This run uses the IHP SG13G2 PDK with a modified .lib file. The gates' delay, capacitance and power values were changed, so the results differ from those of the original IHP SG13G2. The other PDK files (.lef, .gds, wire RC) are unchanged.

`src/rtl/onehot_seq_pkg.sv`:
```
// Shared encodings for the one-hot sequencing decoder: command modes and FSM states.
package onehot_seq_pkg;

   localparam logic [1:0] MODE_DECODE = 2'b00;
   localparam logic [1:0] MODE_BCAST  = 2'b01;
   localparam logic [1:0] MODE_SCAN   = 2'b10;
   localparam logic [1:0] MODE_RSVD   = 2'b11;

   localparam logic [0:0] ST_IDLE = 1'b0;
   localparam logic [0:0] ST_BEAT = 1'b1;

endpackage

```
`src/rtl/onehot_seq_decoder_dec.sv`:
```
// Combinational index-to-one-hot decoder; an index at or beyond NUM_OUT decodes to all zeros.
module onehot_dec #(
   parameter int CODE_W  = 5,
   parameter int NUM_OUT = 32
) (
   input  logic [CODE_W-1:0]  index_i,
   output logic [NUM_OUT-1:0] onehot_o
);

   always_comb begin
      onehot_o = '0;
      for (int i = 0; i < NUM_OUT; i++) begin
         if (index_i == CODE_W'(i)) onehot_o[i] = 1'b1;
      end
   end

endmodule

```
`src/rtl/onehot_seq_decoder.sv`:
```
// Registered one-hot lane-enable sequencer: single decode, broadcast and wrap-around scan,
// driven by a command stream and emitting beats on a registered output stream.
module onehot_seq_decoder
   import onehot_seq_pkg::*;
#(
   parameter int CODE_W  = 5,
   parameter int NUM_OUT = 32,
   parameter int LEN_W   = 5
) (
   input  logic               clk,
   input  logic               rst,
   input  logic               cmd_valid,
   output logic               cmd_ready,
   input  logic [1:0]         cmd_mode,
   input  logic [CODE_W-1:0]  cmd_code,
   input  logic [LEN_W-1:0]   cmd_len,
   output logic               out_valid,
   input  logic               out_ready,
   output logic [NUM_OUT-1:0] out_onehot,
   output logic [CODE_W-1:0]  out_index,
   output logic               out_last,
   output logic               err_pulse
);

   localparam logic [CODE_W:0]   NUM_OUT_C = (CODE_W+1)'(NUM_OUT);
   localparam logic [CODE_W-1:0] LAST_IDX  = CODE_W'(NUM_OUT - 1);

   logic [0:0]         state_q,  state_d;
   logic [CODE_W-1:0]  index_q,  index_d;
   logic [NUM_OUT-1:0] onehot_q, onehot_d;
   logic               last_q,   last_d;
   logic               err_q,    err_d;
   logic [LEN_W-1:0]   remain_q, remain_d;

   logic               beat_acc;
   logic               cmd_acc;
   logic               cmd_bad;
   logic               sel_bcast;
   logic [CODE_W-1:0]  next_idx;
   logic [NUM_OUT-1:0] dec_onehot;

   // Both streams transfer on a clock edge where valid & ready are high; a producer keeps its
   // payload stable while valid is high and ready is low, and never withdraws valid before transfer.
   assign out_valid  = (state_q == ST_BEAT);
   assign out_onehot = onehot_q;
   assign out_index  = index_q;
   assign out_last   = last_q;
   assign err_pulse  = err_q;

   assign beat_acc  = out_valid & out_ready;
   assign cmd_ready = !out_valid | (beat_acc & last_q);
   assign cmd_acc   = cmd_valid & cmd_ready;
   assign cmd_bad   = (cmd_mode == MODE_RSVD) ||
                      ((cmd_mode != MODE_BCAST) && ({1'b0, cmd_code} >= NUM_OUT_C));

   // Index the output register will hold after this edge; wraps at NUM_OUT, not 2**CODE_W.
   always_comb begin
      next_idx  = index_q;
      sel_bcast = 1'b0;
      if (cmd_acc) begin
         if (cmd_mode == MODE_BCAST) begin
            next_idx  = '0;
            sel_bcast = 1'b1;
         end else begin
            next_idx = cmd_code;
         end
      end else if (beat_acc && !last_q) begin
         next_idx = (index_q == LAST_IDX) ? '0 : index_q + CODE_W'(1);
      end
   end

   onehot_dec #(
      .CODE_W  (CODE_W),
      .NUM_OUT (NUM_OUT)
   ) u_dec (
      .index_i  (next_idx),
      .onehot_o (dec_onehot)
   );

   always_comb begin
      state_d  = state_q;
      index_d  = index_q;
      onehot_d = onehot_q;
      last_d   = last_q;
      remain_d = remain_q;
      err_d    = 1'b0;
      if (cmd_acc) begin
         if (cmd_bad) begin
            state_d  = ST_IDLE;
            index_d  = '0;
            onehot_d = '0;
            last_d   = 1'b0;
            remain_d = '0;
            err_d    = 1'b1;
         end else begin
            state_d  = ST_BEAT;
            index_d  = next_idx;
            onehot_d = sel_bcast ? '1 : dec_onehot;
            if (cmd_mode == MODE_SCAN) begin
               remain_d = cmd_len;
               last_d   = (cmd_len == '0);
            end else begin
               remain_d = '0;
               last_d   = 1'b1;
            end
         end
      end else if (beat_acc) begin
         if (last_q) begin
            state_d  = ST_IDLE;
            index_d  = '0;
            onehot_d = '0;
            last_d   = 1'b0;
            remain_d = '0;
         end else begin
            index_d  = next_idx;
            onehot_d = dec_onehot;
            remain_d = remain_q - LEN_W'(1);
            last_d   = (remain_q == LEN_W'(1));
         end
      end
   end

   always_ff @(posedge clk or posedge rst) begin
      if (rst) begin
         state_q  <= ST_IDLE;
         index_q  <= '0;
         onehot_q <= '0;
         last_q   <= 1'b0;
         err_q    <= 1'b0;
         remain_q <= '0;
      end else begin
         state_q  <= state_d;
         index_q  <= index_d;
         onehot_q <= onehot_d;
         last_q   <= last_d;
         err_q    <= err_d;
         remain_q <= remain_d;
      end
   end

endmodule

```
`config.mk`:
```
export PLATFORM = ihp-sg13g2
export DESIGN_NAME = onehot_seq_decoder
export DESIGN_NICKNAME = d
export VERILOG_FILES = /design/src/rtl/onehot_seq_pkg.sv /design/src/rtl/onehot_seq_decoder_dec.sv /design/src/rtl/onehot_seq_decoder.sv
export SDC_FILE = /design/constraint.sdc
export NUM_CORES = 1
export LEC_CHECK = 0
export BUFFER_PORTS_ARGS = -buffer_cell sg13g2_buf_2
export CELL_PAD_IN_SITES_DETAIL_PLACEMENT = 1
export CELL_PAD_IN_SITES_GLOBAL_PLACEMENT = 2
export CORE_UTILIZATION = 38
export DETAILED_ROUTE_END_ITERATION = 16
export LIB_FILES = /design/modified/sg13g2_stdcell_typ_1p20V_25C.lib
export PLACE_DENSITY = 0.87
export SYNTH_ARGS = -nofsm -noshare
export SYNTH_HDL_FRONTEND = slang
export SYNTH_SLANG_ARGS = --single-unit
export TNS_END_PERCENT = 30
```
`constraint.sdc`:
```
create_clock -name clk -period 1.7 [get_ports clk]
set_input_delay 0.17 -clock clk [delete_from_list [all_inputs] [get_ports clk]]
set_output_delay 0.17 -clock clk [all_outputs]
set_load 0.005 [all_outputs]
```
`ihp-sg13g2_excerpts/config.mk`:
```
# Some lines of ihp-sg13g2/config.mk
# The design's config.mk overrides what is set with ?=.
export DONT_USE_CELLS += \
sg13g2_lgcp_1 \
sg13g2_sighold \
sg13g2_slgcp_1 \
sg13g2_dfrbp_2
export IO_PLACER_V ?= Metal2
export IO_PLACER_H ?= Metal3
export CORE_MARGIN ?= 17.5
export PLACE_DENSITY ?= 0.65
export MIN_ROUTING_LAYER    ?= Metal2
export MAX_ROUTING_LAYER    ?= Metal5
```
`ihp-sg13g2_excerpts/tech.lef`:
```
# Some lines of ihp-sg13g2/lef/sg13g2_tech.lef
LAYER Metal2
  TYPE ROUTING ;
  DIRECTION VERTICAL ;
  PITCH 0.48 ;
  WIDTH 0.20 ;
END Metal2
LAYER Metal3
  TYPE ROUTING ;
  DIRECTION HORIZONTAL ;
  PITCH 0.42 ;
  WIDTH 0.20 ;
END Metal3
LAYER Metal4
  TYPE ROUTING ;
  DIRECTION VERTICAL ;
  PITCH 0.48 ;
  WIDTH 0.20 ;
END Metal4
LAYER Metal5
  TYPE ROUTING ;
  DIRECTION HORIZONTAL ;
  PITCH 0.42 ;
  WIDTH 0.20 ;
END Metal5
# Some lines of ihp-sg13g2/lef/sg13g2_stdcell.lef
SITE CoreSite
  CLASS CORE ;
  SIZE 0.48 BY 3.78 ;
END CoreSite
```
`ihp-sg13g2_excerpts/setRC.tcl`:
```
# Some lines of ihp-sg13g2/setRC.tcl
# kohm/um and pF/um, for estimates until the routed wires are extracted.
set_layer_rc -layer Metal2 -resistance 2.53519E-03 -capacitance 1.69121E-04
set_layer_rc -layer Metal3 -resistance 1.54329E-03 -capacitance 1.82832E-04
set_layer_rc -layer Metal4 -resistance 6.31424E-04 -capacitance 1.66454E-04
set_layer_rc -layer Metal5 -resistance 6.84051E-04 -capacitance 8.57431E-05
set_wire_rc -signal -resistance 2.07259E-03 -capacitance 1.73072E-04
set_wire_rc -clock -resistance 2.48603E-03 -capacitance 1.44812E-04
```
`ihp-sg13g2_excerpts/modified/cells.lib`:
```
/* modified .lib: these are not the original PDK's values */
/* An excerpt, not the whole library; the values are the modified ones that the flow read. It holds,
   for a selection of cell families, the type with the most instances after synthesis (run 1). Some
   cells of the worst setup path after layout (run 1) are included. Delay tables are given for some
   arcs of that path, cut to the rows and columns near its slews and loads. Of an arc's conditions,
   only those that set its delay on the path are kept. Further tables are examples, with their first
   few index points only. Other cells, attributes and tables are omitted. */
/* /design/modified/sg13g2_stdcell_typ_1p20V_25C.lib (modified) */
library (sg13g2_stdcell_typ_1p20V_25C) {
  delay_model : table_lookup;
  capacitive_load_unit (1,pf);
  leakage_power_unit : "1pW";
  time_unit : "1ns";
  voltage_unit : "1V";
  nom_voltage : 1.2;
  power_lut_template (POWER_7x7ds1) {
    variable_1 : input_transition_time;
    variable_2 : total_output_net_capacitance;
  }
  lu_table_template (TIMING_DELAY_7x7ds1) {
    variable_1 : input_net_transition;
    variable_2 : total_output_net_capacitance;
  }
  power_lut_template (passive_POWER_7x1ds1) {
    variable_1 : input_transition_time;
  }
  cell (sg13g2_a21o_1) {
    area : 12.7008;
    pin (X) {
      direction : "output";
      function : "((A1*A2)+B1)";
      max_capacitance : 0.3;
      timing () {
        related_pin : "A1";
        timing_sense : positive_unate;
        timing_type : combinational;
        when : "!B1";
        cell_rise (TIMING_DELAY_7x7ds1) {
          index_1 ("0.0186, 0.0966");
          index_2 ("0.001, 0.0234");
          values ( \
            "0.0743072, 0.139343", \
            "0.107312, 0.172462" \
          );
        }
      }
    }
    pin (A1) {
      direction : "input";
      capacitance : 0.00260888;
    }
    pin (A2) {
      direction : "input";
      capacitance : 0.00269505;
    }
    pin (B1) {
      direction : "input";
      capacitance : 0.00252636;
    }
  }
  cell (sg13g2_a21oi_1) {
    area : 9.072;
    cell_leakage_power : 186.598;
    pin (Y) {
      direction : "output";
      function : "!((A1*A2)+B1)";
      max_capacitance : 0.3;
      internal_power () {
        related_pin : "B1";
        rise_power (POWER_7x7ds1) {
          index_1 ("0.0186, 0.0966, 0.174");
          index_2 ("0.001, 0.0234");
          values ( \
            "0.00167563, 0.00200996", \
            "0.00163122, 0.00182401", \
            "0.00174628, 0.00176681" \
          );
        }
      }
    }
    pin (A1) {
      direction : "input";
      capacitance : 0.00289336;
    }
    pin (A2) {
      direction : "input";
      capacitance : 0.00292751;
    }
    pin (B1) {
      direction : "input";
      capacitance : 0.00276316;
    }
  }
  cell (sg13g2_and2_1) {
    area : 9.072;
    cell_leakage_power : 172.013;
    pin (X) {
      direction : "output";
      function : "(A*B)";
      max_capacitance : 0.3;
      timing () {
        related_pin : "A";
        timing_sense : positive_unate;
        timing_type : combinational;
        cell_rise (TIMING_DELAY_7x7ds1) {
          index_1 ("0.0186, 0.0966");
          index_2 ("0.001, 0.0234, 0.039");
          values ( \
            "0.0344747, 0.0702426, 0.0929682", \
            "0.0512133, 0.0874874, 0.110173" \
          );
        }
      }
    }
    pin (A) {
      direction : "input";
      capacitance : 0.00294937;
    }
    pin (B) {
      direction : "input";
      capacitance : 0.0029419;
    }
  }
  cell (sg13g2_buf_1) {
    area : 7.2576;
    cell_leakage_power : 246.007;
    pin (X) {
      direction : "output";
      function : "A";
      max_capacitance : 0.3;
      timing () {
        related_pin : "A";
        timing_sense : positive_unate;
        timing_type : combinational;
        cell_rise (TIMING_DELAY_7x7ds1) {
          index_1 ("0.0186, 0.0966, 0.174");
          index_2 ("0.0234, 0.039");
          values ( \
            "0.0714953, 0.0985124", \
            "0.0925214, 0.119582", \
            "0.105883, 0.132893" \
          );
        }
      }
    }
    pin (A) {
      direction : "input";
      capacitance : 0.00215022;
    }
  }
  cell (sg13g2_dfrbpq_1) {
    area : 48.9888;
    cell_leakage_power : 745.353;
    pin (Q) {
      direction : "output";
      function : "IQ";
      max_capacitance : 0.3;
      timing () {
        related_pin : "CLK";
        timing_sense : non_unate;
        timing_type : rising_edge;
        cell_rise (TIMING_DELAY_7x7ds1) {
          index_1 ("0.0186, 0.0966, 0.174");
          index_2 ("0.001, 0.0234, 0.039");
          values ( \
            "0.132865, 0.188323, 0.225141", \
            "0.164801, 0.220747, 0.257664", \
            "0.186619, 0.242462, 0.27937" \
          );
        }
      }
    }
    pin (CLK) {
      direction : "input";
      capacitance : 0.00252041;
      internal_power () {
        rise_power (passive_POWER_7x1ds1) {
          index_1 ("0.0186, 0.0966");
          values ( \
            "0.00751182, 0.00724914" \
          );
        }
      }
    }
    pin (D) {
      direction : "input";
      capacitance : 0.00129185;
    }
    pin (RESET_B) {
      direction : "input";
      capacitance : 0.00462886;
    }
    ff (IQ,IQN) {
      clear : "RESET_B'";
      clocked_on : "CLK";
      next_state : "D";
    }
  }
  cell (sg13g2_inv_1) {
    area : 5.4432;
    cell_leakage_power : 100.805;
    pin (Y) {
      direction : "output";
      function : "!(A)";
      max_capacitance : 0.3;
      timing () {
        related_pin : "A";
        timing_sense : negative_unate;
        timing_type : combinational;
        cell_rise (TIMING_DELAY_7x7ds1) {
          index_1 ("0.0186, 0.0966");
          index_2 ("0.001, 0.0234, 0.039");
          values ( \
            "0.0131614, 0.054334, 0.0820077", \
            "0.0254934, 0.0815226, 0.110299" \
          );
        }
      }
    }
    pin (A) {
      direction : "input";
      capacitance : 0.00283878;
    }
  }
  cell (sg13g2_mux2_1) {
    area : 18.144;
    cell_leakage_power : 529.629;
    pin (X) {
      direction : "output";
      function : "(!S*A0)+(S*A1)";
      max_capacitance : 0.3;
      timing () {
        related_pin : "A0";
        timing_sense : positive_unate;
        timing_type : combinational;
        cell_rise (TIMING_DELAY_7x7ds1) {
          index_1 ("0.0186, 0.0966");
          index_2 ("0.001, 0.0234");
          values ( \
            "0.0458799, 0.0868911", \
            "0.0665036, 0.107708" \
          );
        }
      }
    }
    pin (A0) {
      direction : "input";
      capacitance : 0.00319763;
    }
    pin (A1) {
      direction : "input";
      capacitance : 0.0033173;
    }
    pin (S) {
      direction : "input";
      capacitance : 0.00580786;
    }
  }
  cell (sg13g2_nand2_1) {
    area : 7.2576;
    cell_leakage_power : 167.366;
    pin (Y) {
      direction : "output";
      function : "!(A*B)";
      max_capacitance : 0.3;
    }
    pin (A) {
      direction : "input";
      capacitance : 0.00300137;
    }
    pin (B) {
      direction : "input";
      capacitance : 0.00309724;
    }
  }
  cell (sg13g2_nand3_1) {
    area : 9.072;
    pin (Y) {
      direction : "output";
      function : "!(A*B*C)";
      max_capacitance : 0.3;
      timing () {
        related_pin : "C";
        timing_sense : negative_unate;
        timing_type : combinational;
        cell_fall (TIMING_DELAY_7x7ds1) {
          index_1 ("0.0186, 0.0966");
          index_2 ("0.001, 0.0234");
          values ( \
            "0.053722, 0.180962", \
            "0.0779193, 0.210337" \
          );
        }
      }
    }
    pin (A) {
      direction : "input";
      capacitance : 0.00299496;
    }
    pin (B) {
      direction : "input";
      capacitance : 0.00312987;
    }
    pin (C) {
      direction : "input";
      capacitance : 0.00309834;
    }
  }
  cell (sg13g2_nor2_1) {
    area : 7.2576;
    cell_leakage_power : 186.578;
    pin (Y) {
      direction : "output";
      function : "!(A+B)";
      max_capacitance : 0.3;
    }
    pin (A) {
      direction : "input";
      capacitance : 0.00304068;
    }
    pin (B) {
      direction : "input";
      capacitance : 0.00291906;
    }
  }
  cell (sg13g2_nor2b_2) {
    area : 12.7008;
    pin (Y) {
      direction : "output";
      function : "!(A+!B_N)";
      max_capacitance : 0.6;
      timing () {
        related_pin : "B_N";
        timing_sense : positive_unate;
        timing_type : combinational;
        cell_rise (TIMING_DELAY_7x7ds1) {
          index_1 ("0.0186, 0.0966");
          index_2 ("0.001, 0.0468, 0.078");
          values ( \
            "0.0730583, 0.199003, 0.282515", \
            "0.108423, 0.234478, 0.318255" \
          );
        }
      }
    }
    pin (A) {
      direction : "input";
      capacitance : 0.00567165;
    }
    pin (B_N) {
      direction : "input";
      capacitance : 0.00268047;
    }
  }
  cell (sg13g2_o21ai_1) {
    area : 9.072;
    cell_leakage_power : 177.296;
    pin (Y) {
      direction : "output";
      function : "!((A1+A2)*B1)";
      max_capacitance : 0.3;
      timing () {
        related_pin : "A2";
        timing_sense : negative_unate;
        timing_type : combinational;
        cell_rise (TIMING_DELAY_7x7ds1) {
          index_1 ("0.0966, 0.174, 0.3294, 0.6408");
          index_2 ("0.001, 0.0234, 0.039");
          values ( \
            "0.0492225, 0.141116, 0.201441", \
            "0.0607835, 0.160605, 0.221176", \
            "0.0774626, 0.196836, 0.260976", \
            "0.102079, 0.254681, 0.330626" \
          );
        }
      }
      internal_power () {
        related_pin : "B1";
        rise_power (POWER_7x7ds1) {
          index_1 ("0.0186, 0.0966, 0.174");
          index_2 ("0.001, 0.0234, 0.039");
          values ( \
            "0.00162257, 0.00211461, 0.00210731", \
            "0.00147563, 0.00188848, 0.00192582", \
            "0.00161769, 0.00174989, 0.00188053" \
          );
        }
      }
    }
    pin (A1) {
      direction : "input";
      capacitance : 0.00367499;
    }
    pin (A2) {
      direction : "input";
      capacitance : 0.00364125;
    }
    pin (B1) {
      direction : "input";
      capacitance : 0.0034985;
    }
  }
  cell (sg13g2_or2_1) {
    area : 9.072;
    cell_leakage_power : 199.917;
    pin (X) {
      direction : "output";
      function : "(A+B)";
      max_capacitance : 0.3;
      timing () {
        related_pin : "A";
        timing_sense : positive_unate;
        timing_type : combinational;
        cell_rise (TIMING_DELAY_7x7ds1) {
          index_1 ("0.0186, 0.0966, 0.174");
          index_2 ("0.001, 0.0234");
          values ( \
            "0.054112, 0.117447", \
            "0.0897892, 0.153627", \
            "0.112797, 0.177469" \
          );
        }
      }
    }
    pin (A) {
      direction : "input";
      capacitance : 0.00269094;
    }
    pin (B) {
      direction : "input";
      capacitance : 0.00250386;
    }
  }
  cell (sg13g2_xnor2_1) {
    area : 14.5152;
    cell_leakage_power : 414.854;
    pin (Y) {
      direction : "output";
      function : "!(A^B)";
      max_capacitance : 0.3;
      timing () {
        related_pin : "A";
        timing_sense : non_unate;
        timing_type : combinational;
        cell_rise (TIMING_DELAY_7x7ds1) {
          index_1 ("0.0186, 0.0966, 0.174");
          index_2 ("0.001, 0.0234");
          values ( \
            "0.0331816, 0.113713", \
            "0.0499821, 0.133336", \
            "0.0604188, 0.150284" \
          );
        }
      }
    }
    pin (A) {
      direction : "input";
      capacitance : 0.00550935;
    }
    pin (B) {
      direction : "input";
      capacitance : 0.00498654;
    }
  }
}
```
(results with the modified .lib)
Word level (Yosys, flattened, before mapping)

Cells that the tools add are included.

Register bits: 45
Bits in latches: 0
Bits in writable memories: 0
ROM bits: 0
Input port bits: 16
Logic and storage cells: 119
Memories: 0

$add $sub $neg: 2
$mul: 0
Div/mod/pow operators: 0
Order comparisons: 0
Eq/ne operators: 36
Shifts and indexed selects: 0
Multiplexer cells: 63
Bitwise gates (word level): 4
Reductions and logical operators: 8

Operator list:

| operator                                             | count |
|---|---|
| two-way mux 32 bit                                   | 5 |
| equality test 5 bit (second input constant)          | 17 |
| two-way mux 5 bit                                    | 13 |
| two-way mux 1 bit                                    | 45 |
| equality test 5 x 4 -> 1 bit (second input constant) | 8 |
| equality test 5 x 3 -> 1 bit (second input constant) | 4 |
| equality test 5 x 1 -> 1 bit (second input constant) | 2 |
| equality test 5 x 2 -> 1 bit (second input constant) | 2 |
| zero test 5 bit                                      | 2 |
| adder 5 x 1 -> 5 bit (second input constant)         | 1 |
| subtractor 5 x 1 -> 5 bit (second input constant)    | 1 |
| equality test 2 bit (second input constant)          | 2 |
| nonzero test 2 bit                                   | 2 |
| AND 1 bit                                            | 3 |
| equality test 2 x 1 -> 1 bit (second input constant) | 1 |
| zero test 1 bit                                      | 2 |
| AND reduction 2 bit                                  | 1 |
| logical AND 1 bit                                    | 1 |
| OR 1 bit                                             | 1 |

Longest topological paths before layout

Gate-level depths: netlist (run 1).

Depth after elaboration: 10
Depth in mapped cells: 9
Mapped depth without buffers: 6

Hierarchy

From an unflattened synthesis (run 1), not the netlist that was laid out.

Cells, all modules: 302
Area, all modules: 4592.2 um^2

Modules (own cells, without submodules):

| module             | times used | cells each | area each (um^2) | sequential area each (um^2) |
|---|---|---|---|---|
| onehot_seq_decoder | 1          | 254        | 4040.6           | 2204.5 |
| onehot_dec         | 1          | 48         | 551.6            | 0.0 |

Worst setup path before layout (run 1)

OpenSTA, ideal clock, no wires.

Path type: reg2reg
Start point: register state_q (netlist: out_valid)
End point: register onehot_q[13] (netlist: out_onehot[13])
Arrival time: 0.931 ns
Required time: 1.597 ns
Path slack: 0.666 ns
Stages on the path, launching flop included: 9
Period minus slack after synthesis: 1.034 ns
Cell sequence: dfrbpq_1 -> buf_16 -> nor2b_2 -> a21o_1 -> nand4_1 -> a221oi_1 -> buf_2 -> nand3_1 -> o21ai_1

Cells in the longest elaborated chain, start to end: 10
Elaborated cells between the ends (all ways): 17

RTL lines:

| item                                  | line                                                | text |
|---|---|---|
| start: declaration                    | onehot_seq_decoder.sv:28                            | `logic [0:0] state_q, state_d;` |
| start signal: assignment              | onehot_seq_decoder.sv:132                           | `state_q <= state_d;` |
| AND 1 bit                             | onehot_seq_decoder.sv:50                            | `assign beat_acc = out_valid & out_ready;` |
| AND 1 bit                             | onehot_seq_decoder.sv:51                            | `assign cmd_ready = !out_valid \| (beat_acc & last_q);` |
| OR 1 bit                              | onehot_seq_decoder.sv:51                            |  |
| AND 1 bit                             | onehot_seq_decoder.sv:52                            | `assign cmd_acc = cmd_valid & cmd_ready;` |
| two-way mux 5 bit                     | onehot_seq_decoder.sv:60                            | `if (cmd_acc) begin` |
| equality test 5 x 4 -> 1 bit          | onehot_seq_decoder_dec.sv:13                        | `if (index_i == CODE_W'(i)) onehot_o[i] = 1'b1;` |
| two-way mux 1 bit                     | onehot_seq_decoder_dec.sv:13                        |  |
| two-way mux 32 bit (on tied branches) | onehot_seq_decoder.sv:108, onehot_seq_decoder.sv:98 |  |
| two-way mux 32 bit (on tied branches) | onehot_seq_decoder.sv:107, onehot_seq_decoder.sv:88 |  |
| two-way mux 32 bit                    | onehot_seq_decoder.sv:87                            | `if (cmd_acc) begin` |
| end signal: assignment                | onehot_seq_decoder.sv:134                           | `onehot_q <= onehot_d;` |
| end: declaration                      | onehot_seq_decoder.sv:30                            | `logic [NUM_OUT-1:0] onehot_q, onehot_d;` |

Parallel ways exist; a longest one is shown, timed or not. The select of a mux whose other input is x is not followed.
A chain may end at the register's enable or synchronous reset.

Final worst setup path (run 1)

Start point: register state_q (netlist: out_valid)
End point: register onehot_q[21] (netlist: out_onehot[21])

Cells in the longest elaborated chain, start to end: 10
Elaborated cells between the ends (all ways): 17

RTL lines:

| item                                  | line |
|---|---|
| AND 1 bit                             | onehot_seq_decoder.sv:50 |
| AND 1 bit                             | onehot_seq_decoder.sv:51 |
| OR 1 bit                              | onehot_seq_decoder.sv:51 |
| AND 1 bit                             | onehot_seq_decoder.sv:52 |
| two-way mux 5 bit                     | onehot_seq_decoder.sv:60 |
| equality test 5 bit                   | onehot_seq_decoder_dec.sv:13 |
| two-way mux 1 bit                     | onehot_seq_decoder_dec.sv:13 |
| two-way mux 32 bit (on tied branches) | onehot_seq_decoder.sv:108, onehot_seq_decoder.sv:98 |
| two-way mux 32 bit (on tied branches) | onehot_seq_decoder.sv:107, onehot_seq_decoder.sv:88 |
| two-way mux 32 bit                    | onehot_seq_decoder.sv:87 |

Parallel ways exist; a longest one is shown, timed or not. The select of a mux whose other input is x is not followed.

The excerpt's cells in the synthesized netlist (run 1)

Cells by type:

| cell type        | count | area (um^2) |
|---|---|---|
| dfrbpq_1         | 45    | 2204.5 |
| o21ai_1          | 43    | 390.1 |
| a21oi_1          | 41    | 372.0 |
| nand2_1          | 15    | 108.9 |
| inv_1            | 12    | 65.3 |
| buf_1            | 10    | 72.6 |
| nor2_1           | 10    | 72.6 |
| nand3_1          | 9     | 81.6 |
| a21o_1           | 8     | 101.6 |
| and2_1           | 4     | 36.3 |
| or2_1            | 3     | 27.2 |
| mux2_1           | 1     | 18.1 |
| xnor2_1          | 1     | 14.5 |
| nor2b_2          | 1     | 12.7 |
| other types (16) | 38    | 455.1 |
| total            | 241   | 4033.1 |

Slew, load and delay along the final worst setup path (run 1)

With extracted wires. A load is pins plus wire; the timer also models wire resistance, so a delay can differ from the table's value at that load.

Path type: reg2reg
Launch clock arrival: 0.1352 ns

Arc by arc:

| cell type | pins     | transitions  | wire delay to the input (ns) | input slew (ns) | fanout | output load (pF) | cell delay (ns) | output arrival (ns) |
|---|---|---|---|---|---|---|---|---|
| dfrbpq_1  | CLK to Q | rise to rise | 0.0000                       | 0.0291          | 6      | 0.0225           | 0.1903          | 0.3255 |
| buf_1     | A to X   | rise to rise | 0.0002                       | 0.0834          | 7      | 0.0255           | 0.0926          | 0.4183 |
| nor2b_2   | B_N to Y | rise to rise | 0.0002                       | 0.0684          | 3      | 0.0126           | 0.1274          | 0.5459 |
| a21o_1    | A1 to X  | rise to rise | 0.0001                       | 0.0684          | 1      | 0.0041           | 0.1043          | 0.6503 |
| nand4_1   | D to Y   | rise to fall | 0.0000                       | 0.0300          | 2      | 0.0080           | 0.1339          | 0.7842 |
| a221oi_1  | B2 to Y  | fall to rise | 0.0001                       | 0.1202          | 1      | 0.0036           | 0.1529          | 0.9371 |
| buf_1     | A to X   | rise to rise | 0.0000                       | 0.1092          | 7      | 0.0321           | 0.1094          | 1.0466 |
| nand3_1   | C to Y   | rise to fall | 0.0006                       | 0.0849          | 3      | 0.0195           | 0.1826          | 1.2298 |
| o21ai_1   | A2 to Y  | fall to rise | 0.0003                       | 0.1806          | 1      | 0.0033           | 0.0717          | 1.3017 |

Arrival time: 1.3018 ns
Required time: 1.7296 ns
Path slack: 0.4278 ns

(results with the modified .lib)
==> results.yml, run 1 <==
min_path:
  min_path_type: "in2reg"
global_routing:
  grt_pass1_wl_um: 14600
  antenna_found_initial: 0
  grt_overflow_total: 0
  grt_max_degree: 9
  grt_pass1_vias: 2228
  grtUsageTotal: 0.06890
yosys:
  ys_warn_count: 1
  yosys-top-cells-count: "dfrbpq_1, o21ai_1, a21oi_1, nand2_1, inv_1"
  synth-seq-cells: 45
  synthesis.nets: 257
  ys_types: 30
  synth_compound_area_frac: 0.2491
  synth.area.top_cells: "dfrbpq_1, o21ai_1, a21oi_1"
  synth_ff_type: "dfrbpq_1"
  synth_area_um2: 4033
  synth_comb_area_leader: "compound AO/OA/AOI/OAI gates"
  syn_area_per_cell_um2: 16.74
  synthCells: 241
  synth_xor_area_frac: 0.007198
  yosysMostFrequentCell: "dfrbpq_1"
  ys_seq_area_frac: 0.5466
  synth_area_leader_cell: "dfrbpq_1"
  synth_top_area_frac: 0.5466
  muxShareOfSynthArea: 0.004499
  synth-simple-area-share: 0.1368
sta:
  fmax_ghz: 0.7860
  drv_fanout: 0
  fin_hold_ws_ps: 195.2
  maxSlewViolCount: 0
  tightest_slew_ps: 282.3
  fin_tns_setup_ps: 0
  finalSetupViolCount: 0
  setup_ws_ps: 427.8
  hold_violations: 0
  period_minus_slack_ps: 1272
  slew_headroom: 0.8874
  skew_ps: 4.559
  rsz0062_at_grt: "no"
  min_period_over_period: 0.7484
die:
  fp.dieH_um: 138.0
  start_util: 0.3995
  rows: 26
  die_x_um: 138.0
  tap_cells: 0
  ios: 57
  fp.dieArea_um2: 19050
  core_um2: 10100
cells_and_area:
  fill_cells: 716
  register_area_um2: 2205
  fin_nets: 333
  drive_gt1_frac: 0.2264
  fin_util: 0.4671
  design_area_um2: 4716
  n_antenna_cell: 0
  multi_input_area_um2: 1604
  syn_to_final_growth_pct: 16.91
  fin_cells: 318
clocking:
  htree_levels: 3
  clkTransAtPathRegs_ps: 30
  cts-root-buf: "buf_4"
  clk_path_buf_depth: 2
  clock_latency_ps: 140
  cts_resized: 0
  cts_hold_buf: 0
  cts.sinks: 45
  cts_setup_buffers: 0
  cts_tree: "done"
  cts_made_buffers: 9
critical_path:
  crit_top_cell: "buf_1"
  critPathSlowestCell: "dfrbpq_1"
  crit_path_start_kind: "flop"
  criticalPathCategory: "reg2reg"
  endpoint_kind: "flop"
  cp.required_ps: 1730
  cp_cell_sequence: "buf_1 -> nor2b_2 -> a21o_1 -> nand4_1 -> a221oi_1 -> buf_1 -> nand3_1 -> o21ai_1"
  slowest_delay_ps: 190
  arrival_ps: 1300
  cp_max_fo: 7
place:
  preCtsSetupSlack_ps: 448.0
  port_buffers: 56
  hpwlAfterDp_um: 7358
  dp_cells: 306
  gp_congestion: 0.4950
  place_area_um2: 4558
flow_run:
  cap_violations: 0
detailed_routing:
  wl_um: 9248
  dr.pass1.iters: 4
  first_iter_violations: 69
  remaining_drc_errors: 0
  vias: 2005
  wl_per_cell_um: 29.08
  ant_nets: 0
  vias_per_cell: 6.305
power:
  finalPower_mw: 2.827
  cellPowerDensity_nw_per_um2: 599.4
  vdd_drop_max_uv: 3453
  p_leak_nw: 450.1
outcome:
  outcome: "finished, final reports clean"
## cell type report
cell class                      instances  area share
Inverter                               12     0.01385
Multi-Input combinational cell        169      0.3401
Sequential cell                        45      0.4675
Clock buffer                           12     0.03347
Timing Repair Buffer                   80      0.1451
## report_power, final
| group | switching (mW) | total, mW | internal, mW |
|---|---|---|---|
| sequential | 0.157 | 1.43 | 1.28 |
| clock | 0.218 | 0.406 | 0.188 |
| combinational | 0.651 | 0.989 | 0.338 |
| total | 1.02 | 2.83 | 1.80 |
## routing by layer
| layer | vias up | wire (µm) | GRT usage |
|---|---|---|---|
| Metal1 | 1046 | - | - |
| Metal2 | 937 | 4909 | 0.1705 |
| Metal3 | 19 | 4172 | 0.1122 |
| Metal4 | 3 | 150 | 0 |
| Metal5 | - | 17 | 0 |
## worst max-delay path: cells and delay by family (launching register included)
kind,cells,cell delay [ps]
and+or+nand+nor,3,440
AOI/OAI and AO/OA,3,320
buffers and inverters,2,200
DFF,1,190
## worst paths after layout
kind,slack (ps),cells past startpoint,endpoint,from
hold reg to reg,220,2,remain_q[4],remain_q[4]
setup / recovery,430,8,out_onehot[21],out_valid
max in group asynchronous,1050,5,out_onehot[6],rst
setup reg to reg,430,8,out_onehot[21],out_valid
hold / removal,200,3,err_pulse,cmd_mode[1]
min in group asynchronous,280,2,out_index[1],rst
## cells in the final DEF (no fill, tap or decap), types with 4 or more instances in the layout
cell / instances
nor2_1: 10
buf_2: 60
a22oi_1: 9
inv_1: 12
buf_1: 23
a21o_1: 8
a21oi_1: 41
nand3_1: 9
dfrbpq_1: 45
o21ai_1: 43
buf_4: 9
nand2_1: 15
and2_1: 4
nor3_1: 4
## flip-flops by register name (all words and copies together), names as in the netlist
name	count
err_pulse	1
out_index	5
out_last	1
out_onehot	32
out_valid	1
remain_q	5
## cell families (layout without fill, tap and decap cells)
logic type,after synthesis,after routing
AOI/OAI and AO/OA,104,104
and+or+nand+nor,62,62
DFF,45,45
buffers and inverters,27,104
xor gates and xnor gates,2,2
muxes,1,1
Power figures use the tool's default switching activity.
==> inputs of run 2 (changes only) <==
- CORE_UTILIZATION: 38 -> 35
- PLACE_DENSITY: 0.87 -> 0.81
- clock period: 1.7 -> 1.2 ns (I/O delays scaled with it)
(results with the modified .lib)
==> run 2 against run 1 <==
Effect of this change: sequential power up 40%; clock power increased by 44%; register-to-register slack worse by 350 ps; power increased by 44%; combinational power grew 52%; via count grew 5.4%; highest routed layer unchanged; final cell count grew 5.3%; non-clock buffer count rose by 17; maximum frequency is 14% higher; sequential cell count is the same; sequential share of layout area decreased by 1.4 points; critical path depth unchanged.
==> results.yml, run 2 (same netlist as run 1, synthesis figures left out) <==
clocking:
  cts-root-buf: "buf_4"
  clkTransAtPathRegs_ps: 30
  cts_made_buffers: 9
  clock_latency_ps: 130
  cts_tree: "done"
  htree_levels: 3
  cts.sinks: 45
  clk_path_buf_depth: 2
critical_path:
  worst_r2r_startpoint: "out_valid"
  reg2reg_depth: 8
  worst-path-buf-inv: 2
  crit_path_start_kind: "flop"
  cp_num_cells: 8
  crit_top_cell: "a21o_1"
  endpoint: "out_onehot[14]"
  cp.required_ps: 1230
  ff2ff_setup_slack_ps: 80
  cp_max_fo: 8
  critPathLaunch: "out_valid"
  cp_top_family: "compound AO/OA/AOI/OAI gates"
  slowest_delay_ps: 150
  arrival_ps: 1150
  critPathSlowestCell: "dfrbpq_1"
  timing.rr.end: "out_onehot[14]"
  criticalPathCategory: "reg2reg"
  endpoint_kind: "flop"
  cp_cell_sequence: "buf_1 -> nand2b_1 -> a21o_1 -> a21o_1 -> a21o_1 -> nand2b_2 -> buf_2 -> o21ai_1"
sta:
  finalSetupViolCount: 0
  fmax_ghz: 0.8930
  maxSlewViolCount: 0
  min_period_over_period: 0.9332
  skew_ps: 3.661
  tightest_slew_ps: 157.9
  hold_violations: 0
  drv_fanout: 0
  fin_hold_ws_ps: 148.1
  fin_tns_setup_ps: 0
  period_minus_slack_ps: 1120
  slew_headroom: 0.9370
  rsz0062_at_grt: "no"
min_path:
  min_path_type: "in2reg"
  min_from: "cmd_mode[1]"
cells_and_area:
  syn_to_final_growth_pct: 20.65
  drive_gt1_frac: 0.2507
  largest_register_ffs: 32
  fin_nets: 350
  n_antenna_cell: 0
  design_area_um2: 4866
  final_common_cell: "buf_2"
  layout_common_cells: "buf_2, dfrbpq_1, o21ai_1"
global_routing:
  grt_max_degree: 9
  grt_pass1_wl_um: 14950
  antenna_found_initial: 0
  grt_overflow_total: 0
  grt_most_used_layer: "Metal2"
  use_metal2: 0.1657
  grt_use_metal3: 0.1052
  grt_pass1_vias: 2322
  grt_use_metal4: 0
  grtUsageTotal: 0.06608
die:
  die_x_um: 142.4
  ios: 57
  fp.dieArea_um2: 20260
  start_util: 0.3560
  fp.dieH_um: 142.4
  tap_cells: 0
  core_um2: 11330
  rows: 28
detailed_routing:
  wl_um: 9420
  routedLengthmetal2_um: 5068
  dr.pass1.iters: 4
  vias_per_cell: 6.310
  dr_wl_metal3_um: 4219
  vias: 2114
  ant_nets: 0
  wl_per_cell_um: 28.12
  remaining_drc_errors: 0
  first_iter_violations: 83
  route.metal4.wl_um: 78
place:
  place_area_um2: 4658
  port_buffers: 56
  hpwlAfterDp_um: 7414
  gp_congestion: 0.4795
flow_run:
  cap_violations: 0
outcome:
  outcome: "finished, final reports clean"
power:
  cellPowerDensity_nw_per_um2: 838.4
  vdd_drop_max_uv: 8429
  p_leak_nw: 535.6
run 2: metrics by stage:
| step | utilization | setup slack [ps] | total power [mW] | instances |
|---|---|---|---|---|
| floorplan | - | 165.6 | 2.850 | 241 |
| CTS | 0.4250 | 49.95 | 4.092 | 331 |
| detailed placement | 0.4111 | 63.37 | 3.497 | 319 |
| global route | 0.4295 | 0.1218 | 4.397 | 335 |
| finish | 0.4295 | 80.15 | 4.080 | 335 |
| global placement | 0.4111 | 54.30 | 3.492 | 319 |
run 2: where the power goes:
| part | total (mW) | internal, mW | switching, mW |
|---|---|---|---|
| registers | 2.00 | 1.81 | 0.195 |
| clock network | 0.583 | 0.266 | 0.317 |
| logic | 1.50 | 0.524 | 0.971 |
run 2: worst min-delay path by stage:
| stage | end | slack, ps | cells past startpoint |
|---|---|---|---|
| 6_report | err_pulse | 150 | 3 |
| 3_3_place_gp | remain_q[4] | 210 | 2 |
| 2_1_floorplan | remain_q[4] | 200 | 2 |
| 5_1_grt | err_pulse | 140 | 3 |
| 4_1_cts | err_pulse | 140 | 3 |
| 3_5_place_dp | remain_q[4] | 220 | 2 |
run 2: area by class of cell:
type                            instances  area [µm²]
Clock buffer                           12       157.9
Sequential cell                        45        2205
Fill cell                             822        6463
Timing Repair Buffer                   97       821.9
Multi-Input combinational cell        169        1617
Inverter                               12       65.32
run 2: what timing repair did:
item                                    4_1_cts  5_1_grt
hold buffers                                  0        0
endpoints found under the setup margin        0       24
resized for setup                             0        5
setup buffers                                 0        4
run 2: worst reg2reg max path, stage delays in order, from the launching register on:
cell and delay [ps]:
dfrbpq_1 150, buf_1 90, nand2b_1 130, a21o_1 150, a21o_1 130, a21o_1 120, nand2b_2 100, buf_2 90
o21ai_1 60
run 2: layer usage:
layer	up-vias	part of all wire
Metal1	1084	-
Metal5	-	0.0056
Metal4	3	0.0083
Metal2	1002	0.54
Metal3	25	0.45
